## config.mk

```make
export PLATFORM = asap7
export DESIGN_NAME = alarm_siren_ctrl
export DESIGN_NICKNAME = d
export VERILOG_FILES = /design/src/rtl/alarm_pkg.sv /design/src/rtl/alarm_timer.sv /design/src/rtl/alarm_siren_ctrl.sv
export SDC_FILE = /design/constraint.sdc
export NUM_CORES = 1
export LEC_CHECK = 0
export BUFFER_PORTS_ARGS = -buffer_cell BUFx4_ASAP7_75t_R
export CORE_AREA = 1 1 6.8 9.8
export CORNER = TC
export CTS_CLUSTER_DIAMETER = 15
export DETAILED_ROUTE_END_ITERATION = 10
export DIE_AREA = 0 0 7.8 10.8
export GPL_TIMING_DRIVEN = 0
export PLACE_DENSITY_LB_ADDON = 0.08
export SLEW_MARGIN = 20
export SYNTH_ARGS = -nofsm -noshare
export SYNTH_HDL_FRONTEND = slang
export SYNTH_HIERARCHICAL = 1
export SYNTH_MINIMUM_KEEP_SIZE = 0
export SYNTH_SLANG_ARGS = --single-unit
```

## constraint.sdc

```tcl
# times in ps, capacitances in fF
create_clock -name clk -period 390 [get_ports clk]
set_input_delay 58.5 -clock clk [delete_from_list [all_inputs] [get_ports clk]]
set_output_delay 58.5 -clock clk [all_outputs]
set_load 0.5 [all_outputs]
```

## src/rtl/alarm_pkg.sv

```systemverilog
// rtl/alarm_pkg.sv - shared state encoding and widths for the alarm siren controller
package alarm_pkg;

  localparam int STATE_W = 3;
  localparam int SEN_W   = 4;

  typedef enum logic [STATE_W-1:0] {
    IDLE  = 3'd0,
    ARMED = 3'd1,
    DELAY = 3'd2,
    SOUND = 3'd3,
    HOLD  = 3'd4
  } state_e;

  function automatic logic is_tripped(input state_e s);
    return (s == DELAY) || (s == SOUND) || (s == HOLD);
  endfunction

endpackage

```

## src/rtl/alarm_timer.sv

```systemverilog
// rtl/alarm_timer.sv - loadable down-counter that holds at zero; clear beats load beats count
module alarm_timer #(
  parameter int W = 4
) (
  input  logic         clk,
  input  logic         rst,
  input  logic         clr,
  input  logic         load,
  input  logic [W-1:0] load_val,
  input  logic         en,
  output logic         done
);

  logic [W-1:0] count_q, count_d;

  always_comb begin
    count_d = count_q;
    if (clr) begin
      count_d = '0;
    end else if (load) begin
      count_d = load_val;
    end else if (en && (count_q != '0)) begin
      count_d = count_q - 1'b1;
    end
  end

  always_ff @(posedge clk) begin
    if (rst) begin
      count_q <= '0;
    end else begin
      count_q <= count_d;
    end
  end

  assign done = (count_q == '0);

endmodule

```

## src/rtl/alarm_siren_ctrl.sv

```systemverilog
// rtl/alarm_siren_ctrl.sv - entry delay, timed siren and zone latch after the alarm detector
// Define SIREN_PULSE_EN to build the pulsed siren; otherwise the siren is steady during SOUND.
module alarm_siren_ctrl
  import alarm_pkg::*;
#(
  parameter int DELAY_CYC = 16,
  parameter int SOUND_CYC = 64,
  parameter int PULSE_CYC = 4
) (
  input  logic               clk,
  input  logic               rst,
  input  logic               EN,
  input  logic               Alarm_IN,
  input  logic [SEN_W-1:0]   SEN,
  output logic               siren,
  output logic               tripped,
  output logic [STATE_W-1:0] state,
  output logic [SEN_W-1:0]   zone_q
);

  localparam int MAX_CYC = (DELAY_CYC > SOUND_CYC) ? DELAY_CYC : SOUND_CYC;
  localparam int CNT_W   = $clog2(MAX_CYC + 1);

  state_e             state_q, state_d;
  logic [SEN_W-1:0]   zone_d;
  logic               siren_q, siren_d;
  logic               tripped_q;

  logic               cnt_clr, cnt_ld, cnt_en, cnt_done;
  logic [CNT_W-1:0]   cnt_ld_val;
  logic               sound_start;

  always_comb begin
    state_d     = state_q;
    zone_d      = zone_q;
    cnt_clr     = 1'b0;
    cnt_ld      = 1'b0;
    cnt_ld_val  = '0;
    cnt_en      = 1'b0;
    sound_start = 1'b0;

    if (!EN) begin
      state_d = IDLE;
      cnt_clr = 1'b1;
    end else begin
      unique case (state_q)
        IDLE: begin
          state_d = ARMED;
          zone_d  = '0;
        end
        ARMED, HOLD: begin
          if (Alarm_IN) begin
            state_d    = DELAY;
            zone_d     = SEN;
            cnt_ld     = 1'b1;
            cnt_ld_val = CNT_W'(DELAY_CYC - 1);
          end
        end
        DELAY: begin
          if (cnt_done) begin
            state_d     = SOUND;
            cnt_ld      = 1'b1;
            cnt_ld_val  = CNT_W'(SOUND_CYC - 1);
            sound_start = 1'b1;
          end else begin
            cnt_en = 1'b1;
          end
        end
        SOUND: begin
          if (cnt_done) begin
            state_d = HOLD;
          end else begin
            cnt_en = 1'b1;
          end
        end
        default: begin
          state_d = IDLE;
        end
      endcase
    end
  end

  alarm_timer #(.W(CNT_W)) u_main_timer (
    .clk      (clk),
    .rst      (rst),
    .clr      (cnt_clr),
    .load     (cnt_ld),
    .load_val (cnt_ld_val),
    .en       (cnt_en),
    .done     (cnt_done)
  );

`ifdef SIREN_PULSE_EN
  localparam int PCNT_W = $clog2(PULSE_CYC + 1);

  logic phase_q, phase_d;
  logic pulse_ld, pulse_en, pulse_done;

  // Phase only advances while staying in SOUND; entry always starts high with a full half-period.
  always_comb begin
    phase_d  = phase_q;
    pulse_ld = 1'b0;
    pulse_en = 1'b0;
    if (sound_start) begin
      phase_d  = 1'b1;
      pulse_ld = 1'b1;
    end else if (EN && (state_q == SOUND) && (state_d == SOUND)) begin
      if (pulse_done) begin
        phase_d  = ~phase_q;
        pulse_ld = 1'b1;
      end else begin
        pulse_en = 1'b1;
      end
    end
  end

  always_ff @(posedge clk) begin
    if (rst) begin
      phase_q <= 1'b0;
    end else begin
      phase_q <= phase_d;
    end
  end

  alarm_timer #(.W(PCNT_W)) u_pulse_timer (
    .clk      (clk),
    .rst      (rst),
    .clr      (cnt_clr),
    .load     (pulse_ld),
    .load_val (PCNT_W'(PULSE_CYC - 1)),
    .en       (pulse_en),
    .done     (pulse_done)
  );

  assign siren_d = (state_d == SOUND) && phase_d;
`else
  assign siren_d = (state_d == SOUND);
`endif

  always_ff @(posedge clk) begin
    if (rst) begin
      state_q   <= IDLE;
      zone_q    <= '0;
      siren_q   <= 1'b0;
      tripped_q <= 1'b0;
    end else begin
      state_q   <= state_d;
      zone_q    <= zone_d;
      siren_q   <= siren_d;
      tripped_q <= is_tripped(state_d);
    end
  end

  assign siren   = siren_q;
  assign tripped = tripped_q;
  assign state   = state_q;

endmodule

```

# Yosys cells after proc, flatten, opt, wreduce, memory -nomap -nowiden
# Index checks and enable logic that the tools add are counted.
# W data, S select, Z words.
dict set report word_totals {
  elab_cells 46
  output_inout_bits 9
  in_bits 8
  register_bits 16
}
dict set report op_classes {
  bitwise 1
  n_addsub 1
  n_mux 19
  reduce_logical 12
  n_eq_ne 8
}
# operator count
set ops {}
lappend ops {{$mux W7} 2}
lappend ops {{$eq A3 B2 Y1 const B} 4}
lappend ops {{$mux W3} 4}
lappend ops {{$pmux W3 S4} 1}
lappend ops {{$pmux W6 S2} 1}
lappend ops {{$mux W4} 2}
lappend ops {{$pmux W4 S2} 1}
lappend ops {{$logic_not A7 Y1} 1}
lappend ops {{$reduce_bool A7 Y1} 1}
lappend ops {{$sub A7 B1 Y7 const B} 1}
lappend ops {{$eq A3 B3 Y1 const B} 2}
lappend ops {{$mux W1} 6}
lappend ops {{$mux W6} 1}
lappend ops {{$reduce_or A2 Y1} 3}
lappend ops {{$reduce_bool A2 Y1} 2}
lappend ops {{$eq A3 B1 Y1 const B} 1}
lappend ops {{$logic_not A3 Y1} 1}
lappend ops {{$reduce_and A3 Y1} 1}
lappend ops {{$logic_or A1 B1 Y1} 2}
lappend ops {{$ne A2 B2 Y1 const B} 1}
lappend ops {{$pmux W1 S2} 1}
lappend ops {{$logic_and A1 B1 Y1} 1}
lappend ops {{$not A1 Y1} 1}

# Longest topological paths before layout
# Gate-level depths: netlist of the first run.
dict set report logic_depth {
  word_depth 7
  ltp_mapped 11
  ltp_nobuf 9
}

# Cells and area by module
# Netlist of the first run, hierarchy kept.
# module instances cells_per_inst area_each_um2
set modules_own_cells {}
lappend modules_own_cells {alarm_siren_ctrl 1 72 8.223}
lappend modules_own_cells {alarm_timer 1 51 6.182}

# Least setup slack after synthesis of the first run
# Ideal clock, no wire load.
dict set report synth_timing {
  path_kind {register -> register}
  start {register u_main_timer.count_q[0]}
  end {register u_main_timer.count_q[4]}
  path_stages_with_launch 12
  arrival_ps 340.7
  setup_slack_ps 43.0
  t_required_ps 383.7
  cell_sequence {DFFHQNx1 -> AND3x1 -> NAND2x1 -> INVx1 -> BUFx2 -> AND3x1 -> OA21x2 -> OA21x2 -> BUFx3 -> AOI21x1 -> AO32x1 -> AO32x1}
}
# element line_no
set synth_rtl {}
lappend synth_rtl {{start, declared} alarm_timer.sv:14} ;# logic [W-1:0] count_q, count_d;
lappend synth_rtl {{start signal, assigned} alarm_timer.sv:31} ;# count_q <= count_d;
lappend synth_rtl {{$logic_not A7 Y1 (*)} alarm_timer.sv:35} ;# assign done = (count_q == '0);
lappend synth_rtl {{via cnt_done} alarm_siren_ctrl.sv:29} ;# logic cnt_clr, cnt_ld, cnt_en, cnt_done;
lappend synth_rtl {{$mux W1 (*)} alarm_siren_ctrl.sv:60} ;# if (cnt_done) begin
lappend synth_rtl {{$pmux W1 S2 (*)} alarm_siren_ctrl.sv:46} ;# unique case (state_q)
lappend synth_rtl {{$mux W1 (*)} alarm_siren_ctrl.sv:42} ;# if (!EN) begin
lappend synth_rtl {{via cnt_ld} alarm_siren_ctrl.sv:29}
lappend synth_rtl {{$mux W7 or $reduce_bool A2 Y1 (tied branches)} --}
# The timed path passes the listed nets; every way through them passes the cells marked *. The select of a mux whose other input is x is not followed.
# A chain may end at the register's enable or synchronous reset.

# Final worst setup path of the first run
# Ends and elaborated chain as after synthesis.

==> results of run 1 <==
[power breakdown]
group          internal [W]  switching, W
sequential        0.0000494   0.000000892
clock             0.0000126     0.0000158
combinational    0.00000817    0.00000771
[final cells by class]
type	instances	share of cell area [%]
multi-input combinational	81	45.0
sequential	16	25.6
tap	64	10.2
timing repair buffer	16	8.95
inverter	20	5.19
buffer	5	2.96
clock buffer	4	1.84
tie	1	0.240
[kinds of logic (layout without fill, tap and decap cells)]
kind of cell / count (synthesis) / in the layout / share of synthesized area [%]
adder cells (fa/ha/maj): 1 / 1 / 0.911
AND/OR/NAND/NOR: 50 / 50 / 33.1
flip-flops: 16 / 16 / 32.4
buffers and inverters: 25 / 45 / 10.3
AO/OA/AOI/OAI: 28 / 28 / 20.6
other: 1 / 1 / 0.304
XOR/XNOR: 2 / 2 / 2.33
[registers in the layout, indices dropped and copies added, names as in the netlist]
signal,flops
u_main_timer/count_q,7
siren,1
zone_q,4
tripped,1
state,3
[worst reg2reg max path, delay by kind of cell, from the launching register on]
family,cells,stage delay [ps]
and+or+nand+nor,3,96
DFF,1,74
buffers and inverters,3,74
AOI/OAI and AO/OA,5,122
[repair_timing]
action                                 4_1_cts  5_1_grt
endpoints found under the hold margin        0        0
setup endpoints to repair                    0        1
resized for setup                            0        1
[placed cells by master (no fill, tap or decap), types with 2 or more instances in the layout]
cell / n
AO32x1: 2
AO21x2: 4
BUFx2: 4
AND2x2: 6
AND3x1: 14
INVx2: 2
OA211x2: 4
NAND2x1: 4
OR3x1: 4
AND4x2: 2
AO21x1: 6
OA21x2: 8
BUFx4f: 3
NOR2x1: 9
INVx1: 17
AND4x1: 4
AOI21x1: 3
BUFx4: 16
NAND3x1: 2
DFFHQNx1: 15
[worst min path at each step]
stage,slack (ps),end,cells past startpoint
floorplan,73,zone_q[0],2
global placement,75,zone_q[3],2
detailed placement,75,zone_q[1],2
CTS,51,zone_q[2],3
global route,50,zone_q[3],3
finish,52,zone_q[1],3
[through the flow]
| step | util (%) | power, W |
|---|---|---|
| 2_1_floorplan | - | 0.0000634 |
| 3_3_place_gp | 36.2 | 0.0000685 |
| 3_5_place_dp | 36.2 | 0.0000685 |
| 4_1_cts | 36.9 | 0.0000955 |
| 5_1_grt | 36.9 | 0.0000974 |
| 6_report | 36.9 | 0.0000946 |
[layer usage]
layer | global-route usage, % | vias up
M2 | 7.74 | 545
M7 | 0 | -
M3 | 8.97 | 33
M6 | 0 | 0
M4 | 1.36 | 13
M5 | 2.04 | 0
M1 | - | 457
==> metrics.yaml, run 1 <==
wl_um: 266
cts-root-buf: "BUFx2"
place_congestion: 0.520
hp-start: "SEN[1]"
fp.dieH_um: 10.8
ys_ff_latch: 16
io_pins: 17
vias: 1048
rsz0062_at_grt: "no"
grt_pass1_vias: 1122
slew_headroom_pct: 82.6
critPathSlowestCell: "DFFHQNx2"
hold_viol: 0
leakage_nw: 18.1
grt_usage_pct: 4.15
nFillCells: 272
slowest_delay_ps: 74
synth_area_um2: 14.4
arrival_ps: 411
start_util_pct: 29.1
hold_ws_ps: 51.9
yosysTopAreaCell: "DFFHQNx1"
drc_errors: 0
yosysWarnings: 33
rows: 32
core_area_um2: 49.5
ir_worst_vdd_mv: 2.44
numCtsBuffers: 3
tritoncts: "built"
first_iter_violations: 17
ys.flop_type: "DFFHQNx1"
critical_path_class: "reg -> reg"
max_cap_viol_count: 0
clk_latency_ps: 44
avgViaCountPerCell: 5.06
endpoint_kind: "flop"
fin_ws_ps: 21.1
cp.required_ps: 432
path_cells: "AND3x1 > NAND2x1 > INVx1 > BUFx2 > AND3x1 > OA21x2 > OA21x2 > BUFx3 > AOI21x1 > AO32x1 > AO32x1"
yosys-top-cells-count: "INVx1 (17), DFFHQNx1 (16), AND3x1 (14)"
routed-wl-m4_um: 13
ant_nets: 0
dpl.hpwl_um: 209
synth_top_area_share_pct: 32.4
crit_end: "u_main_timer/count_q[4]"
dp.cells: 203
dr.pass1.iters: 4
path_depth: 11
cp.buffers_inverters: 3
grt_pass1_wl_um: 447
grt_max_degree: 11
design_area_um2: 18.3
nets: 152
cp-start-kind: "flop"
seq_area_frac_synth_pct: 32.4
min_period_over_period_pct: 94.6
post_cts.repair.setup_buffers: 0
crit_path_max_fanout: 10
cts_sinks: 16
htreeDepth: 1
worstMarginPinSlew_ps: 55.7
multi_input_area_um2: 8.21
r2r_slack_ps: 21
rr_endpoint: "u_main_timer/count_q[4]"
synthArstFlopShare_pct: 0
p_per_area_nw_per_um2: 5180
fin_crit_ps: 369
cts_hold_buf: 0
synthToLayoutAreaGrowth_pct: 26.7
ys_types: 32
r2r-start: "u_main_timer/count_q[0]"
setup_violations: 0
finClkSkew_ps: 3.57
syn_avg_cell_area_um2: 0.117
drt-wirelength-per-cell_um: 1.29
regArea_um2: 4.68
fin_cells: 207
status: "finished clean"
port_buffers: 16
crit_path_start: "u_main_timer/count_q[0]"
dp_slack_ps: 20.2
hold_class: "in -> reg"
synth_area_leaders: "DFFHQNx1 (32%), AND3x1 (8.5%), OA21x2 (5.7%)"
reg2reg_depth: 11
critPathTopFamily: "compound AO/OA/AOI/OAI gates"
maxUsedRoutingLayer: "M5"
clkTransAtPathRegs_ps: 29
drive_gt1_share_pct: 39.9
yosysMostFrequentCell: "INVx1"
gr-total-overflow: 0
timing.fmax_mhz: 2710
antenna-diode-count: 0
setup-tns-final_ps: 0
cts_max_path_buffers: 2
syn_nets: 131
slew_violations: 0
wl_m3_um: 141
die_w_um: 7.80
postPlaceCellArea_um2: 17.9
synth_cells: 123
wl_m2_um: 98
die_area_um2: 84.2
No activity file was read; power rests on OpenSTA's default activity.
==> inputs of run 2 (changes only) <==
--- a/config.mk
+++ b/config.mk
@@ -11,7 +11,6 @@
 export CTS_CLUSTER_DIAMETER = 15
 export DETAILED_ROUTE_END_ITERATION = 10
 export DIE_AREA = 0 0 7.8 10.8
-export GPL_TIMING_DRIVEN = 0
 export PLACE_DENSITY_LB_ADDON = 0.08
 export SLEW_MARGIN = 20
 export SYNTH_ARGS = -nofsm -noshare
==> metrics.yaml, run 2 (same netlist as run 1, synthesis figures left out) <==
rsz0062_at_grt: "no"
grt_use_m3_pct: 9.76  # +0.79 points
nets: 152  # unchanged
fp.dieH_um: 10.8  # unchanged
die_area_um2: 84.2  # unchanged
cts_sinks: 16  # unchanged
nFillCells: 272  # unchanged
wl_um: 274  # +3.0%
reg2reg_depth: 9  # -2
p_per_area_nw_per_um2: 5220  # +0.72%
endpoint_kind: "flop"
largest-register: "u_main_timer/count_q"
dr.pass1.iters: 3  # -1
leakage_nw: 17.8  # -1.6%
cts_hold_buf: 0  # unchanged
dpl.hpwl_um: 222  # +6.1%
arrival_ps: 388  # -23 ps
die_w_um: 7.80  # unchanged
use_m4_pct: 1.11  # -0.25 points
cts-root-buf: "BUFx2"
numCtsBuffers: 3  # unchanged
setup_violations: 0  # unchanged
layout_commonest_cell: "INVx1"
hold_viol: 0  # unchanged
largest_reg_flops: 7  # unchanged
finClkSkew_ps: 3.24  # -0.334 ps
setup-tns-final_ps: 0  # unchanged
critical_path_class: "reg -> reg"
r2r-start: "u_main_timer/count_q[5]"
hp-start: "SEN[0]"
drt-wirelength-per-cell_um: 1.32  # +3.0%
fin_crit_ps: 345  # -24.3 ps
cp.required_ps: 433  # about the same
vias: 1048  # unchanged
worstMarginPinSlew_ps: 63.5  # +7.80 ps
io_pins: 17  # unchanged
hold_class: "in -> reg"
dp.cells: 203  # unchanged
htreeDepth: 1  # unchanged
first_iter_violations: 5  # -12
layout_common_cells: "INVx1 (17), BUFx4 (16), DFFHQNx1 (16)"
cp-start-kind: "flop"
slew_headroom_pct: 80.2  # -2.4 points
synthToLayoutAreaGrowth_pct: 25.9
min_period_over_period_pct: 88.4  # -6.2 points
hold-path-cell-count: 3  # unchanged
grt_usage_pct: 4.35  # +0.20 points
rows: 32  # unchanged
grt_max_degree: 16  # +5
place_congestion: 0.531  # +2.1%
status: "finished clean"
crit_path_max_fanout: 15  # +5
antenna-diode-count: 0  # unchanged
ir_worst_vdd_mv: 1.98  # -19%
drc_errors: 0  # unchanged
post_cts.repair.setup_buffers: 0  # unchanged
clkTransAtPathRegs_ps: 30  # about the same
grt_pass1_wl_um: 459  # +2.7%
port_buffers: 16  # unchanged
worstHoldEndpoint: "zone_q[0]"
avgViaCountPerCell: 5.06  # unchanged
max_cap_viol_count: 0  # unchanged
grt_pass1_vias: 1105  # -1.5%
slew_violations: 0  # unchanged
clk_latency_ps: 44  # about the same
gr-max-usage-layer: "M3"
ant_nets: 0  # unchanged
start_util_pct: 29.1  # unchanged
use_m2_pct: 8.09  # +0.35 points
timing.fmax_mhz: 2900  # +7.0%
rr_endpoint: "u_main_timer/count_q[0]"
core_area_um2: 49.5  # unchanged
cts_resized: 0  # unchanged
tritoncts: "built"
gr-total-overflow: 0  # unchanged
drive_gt1_share_pct: 39.2  # -0.70 points
fin_cells: 207  # unchanged
cts_max_path_buffers: 2  # unchanged
r2r_slack_ps: 45  # +24 ps
==> run 2: changes by cell type in the layout (fill, tap and decap cells not counted) <==
cell and delta:
BUFx3 +4, DFFHQNx1 +1, BUFx2 -1, BUFx6f -1, DFFHQNx2 -1, BUFx4f -2
==> run 2: layout make-up <==
class / count / area, um2 / share of cell area [%]
Tap cell: 64 / 1.87 / 10.3
Sequential cell: 16 / 4.67 / 25.7
Timing Repair Buffer: 21 / 2.07 / 11.4
Inverter: 20 / 0.948 / 5.23
Tie cell: 1 / 0.0437 / 0.241
Clock buffer: 4 / 0.335 / 1.85
Multi-Input combinational cell: 81 / 8.21 / 45.3
==> run 2: where the power goes <==
part,switching (W),leakage (nW),total (W),internal [W]
sequential,0.00000108,3.52,0.0000505,0.0000494
combinational,0.00000744,13.9,0.0000155,0.00000804
clock,0.0000160,0.341,0.0000287,0.0000126
==> run 2: worst max-delay path, stage by stage (launching register included) <==
cell and delay (ps):
DFFHQNx1 75, AND4x2 48, NAND2x1 16, INVx1 18, AND3x1 26, OA21x2 21, OA21x2 41, INVx1 30
OA211x2 46, AO21x1 21
==> run 2: layer usage <==
| metal | vias up | routed length [um] |
|---|---|---|
| M5 | 0 | 11 |
| M7 | - | 0 |
| M6 | 0 | 0 |
| M3 | 33 | 152 |
| M2 | 544 | 98 |
| M1 | 456 | - |
| M4 | 15 | 10 |
==> run 2: through the flow <==
| step | instance area [um2] | hold slack [ps] | setup WS, ps | total power, W | util [%] |
|---|---|---|---|---|---|
| floorplan | 14.4 | 72.7 | 43.0 | 0.0000634 | - |
| global placement | 17.8 | 74.6 | 53.5 | 0.0000683 | 36.0 |
| detailed placement | 17.8 | 75.2 | 49.5 | 0.0000683 | 36.0 |
| CTS | 18.1 | 50.2 | 44.4 | 0.0000956 | 36.7 |
| global route | 18.1 | 47.6 | 33.5 | 0.0000981 | 36.7 |
| finish | 18.1 | 51.6 | 45.4 | 0.0000947 | 36.7 |
==> run 2: how the worst max path moves through the flow <==
stage / endpoint / slack [ps] / depth (start not counted) / from
3_3_place_gp: u_main_timer/count_q[0] / 53 / 9 / u_main_timer/count_q[5]
3_5_place_dp: u_main_timer/count_q[0] / 50 / 9 / u_main_timer/count_q[5]
4_1_cts: u_main_timer/count_q[0] / 44 / 9 / u_main_timer/count_q[5]
2_1_floorplan: u_main_timer/count_q[4] / 43 / 11 / u_main_timer/count_q[0]
5_1_grt: u_main_timer/count_q[0] / 34 / 9 / u_main_timer/count_q[5]
6_report: u_main_timer/count_q[0] / 45 / 9 / u_main_timer/count_q[5]
==> inputs of run 3 (changes only) <==
--- a/config.mk
+++ b/config.mk
@@ -6,6 +6,8 @@
 export NUM_CORES = 1
 export LEC_CHECK = 0
 export BUFFER_PORTS_ARGS = -buffer_cell BUFx4_ASAP7_75t_R
+export CELL_PAD_IN_SITES_DETAIL_PLACEMENT = 1
+export CELL_PAD_IN_SITES_GLOBAL_PLACEMENT = 1
 export CORE_AREA = 1 1 6.8 9.8
 export CORNER = TC
 export CTS_CLUSTER_DIAMETER = 15
==> metrics.yaml, run 3 (same netlist as run 1, synthesis figures left out) <==
dp.cells: 202  # -0.49%
fin_cells: 205  # -0.97%
layout_common_cells: "INVx1 (17), BUFx4 (16), DFFHQNx1 (16)"
timing.fmax_mhz: 2880  # -0.79%
regArea_um2: 4.67  # unchanged
cp-start-kind: "flop"
max_cap_viol_count: 0  # unchanged
slew_headroom_pct: 66.9  # -13 points
slew_violations: 0  # unchanged
cts_sinks: 16  # unchanged
fin_crit_ps: 347  # +2.75 ps
layout_commonest_cell: "INVx1"
status: "finished clean"
final_util_pct: 36.3  # -0.41 points
rsz0062_at_grt: "no"
design_area_um2: 17.9  # -1.1%
vias: 1076  # +2.7%
die_area_um2: 84.2  # unchanged
fp.dieH_um: 10.8  # unchanged
drive_gt1_share_pct: 38.3  # -0.86 points
gr-total-overflow: 0  # unchanged
setup_violations: 0  # unchanged
dr.pass1.iters: 2  # -1
min_period_over_period_pct: 89.1  # +0.71 points
nets: 151  # -0.66%
cts_hold_buf: 0  # unchanged
die_w_um: 7.80  # unchanged
cp.required_ps: 433  # about the same
synthToLayoutAreaGrowth_pct: 24.5
hold_viol: 0  # unchanged
multi_input_area_um2: 8.21  # unchanged
cts_resized: 0  # unchanged
cts_max_path_buffers: 2  # unchanged
place_congestion: 0.502  # -5.4%
crit_path_max_fanout: 15  # unchanged
start_util_pct: 29.1  # unchanged
postPlaceCellArea_um2: 17.7  # -0.49%
grt_max_degree: 16  # unchanged
clkTransAtPathRegs_ps: 29  # about the same
drt-wirelength-per-cell_um: 1.41  # +6.5%
io_pins: 17  # unchanged
ant_nets: 0  # unchanged
nFillCells: 311  # +14%
avgViaCountPerCell: 5.25  # +3.7%
ir_worst_vdd_mv: 2.23  # +13%
hold_ws_ps: 51.3  # -0.330 ps
largest_reg_flops: 7  # unchanged
post_cts.repair.setup_buffers: 0  # unchanged
antenna-diode-count: 0  # unchanged
cts-root-buf: "BUFx2"
first_iter_violations: 3  # -2
largest-register: "u_main_timer/count_q"
rows: 32  # unchanged
numCtsBuffers: 3  # unchanged
worstMarginPinSlew_ps: 106  # +42.6 ps
leakage_nw: 17.5  # -1.9%
critical_path_class: "reg -> reg"
grt_pass1_vias: 1132  # +2.4%
finClkSkew_ps: 3.00  # -0.246 ps
hold_class: "in -> reg"
dpl.hpwl_um: 230  # +3.7%
core_area_um2: 49.5  # unchanged
port_buffers: 16  # unchanged
arrival_ps: 390  # +2 ps
wl_um: 289  # +5.5%
setup-tns-final_ps: 0  # unchanged
tritoncts: "built"
endpoint_kind: "flop"
htreeDepth: 1  # unchanged
grt_pass1_wl_um: 490  # +6.8%
grt_usage_pct: 4.64  # +0.29 points
drc_errors: 0  # unchanged
clk_latency_ps: 44  # about the same
p_per_area_nw_per_um2: 5000  # -4.2%
## run 3: cell count changes in the layout (fill, tap and decap cells not counted)
cell    before  now
BUFx4f       1    0
BUFx3        5    4
## run 3: layer usage
metal  up-vias  wire length [um]  global-route usage, %
M7           -                 0                      0
M6           0                 0                      0
M5           0                15                   2.34
M4          15                14                   1.67
M3          33               151                   9.76
M2         574               108                   8.82
M1         454                 -                      -
## run 3: worst paths after layout
kind / startpoint / end / slack [ps] / cells past startpoint
max: u_main_timer/count_q[5] / u_main_timer/count_q[0] / 43 / 9
min: SEN[0] / zone_q[0] / 51 / 3
max reg2reg: u_main_timer/count_q[5] / u_main_timer/count_q[0] / 43 / 9
min reg2reg: zone_q[3] / zone_q[3] / 75 / 2
## run 3: metrics by stage
step	power, W	setup WS, ps
floorplan	0.0000634	43.0
global placement	0.0000682	53.0
detailed placement	0.0000682	46.4
CTS	0.0000905	40.0
global route	0.0000929	30.7
finish	0.0000897	42.7
## run 3: final cells by class
class,count,share of cell area (%)
Clock buffer,3,1.22
Inverter,20,5.28
Timing Repair Buffer,20,11.1
Sequential cell,16,26.0
Tie cell,1,0.244
Tap cell,64,10.4
Multi-Input combinational cell,81,45.8
## run 3: worst max-delay path, stage by stage (launching register included)
cell	delay (ps)
DFFHQNx1	75
AND4x2	48
NAND2x1	16
INVx1	18
AND3x1	26
OA21x2	21
OA21x2	42
INVx1	31
OA211x2	47
AO21x1	21
## run 3: report_power, final
group          switching [W]  internal, W  leakage [nW]
sequential        0.00000143    0.0000494          3.52
combinational     0.00000721   0.00000797          13.7
clock              0.0000156   0.00000804         0.205
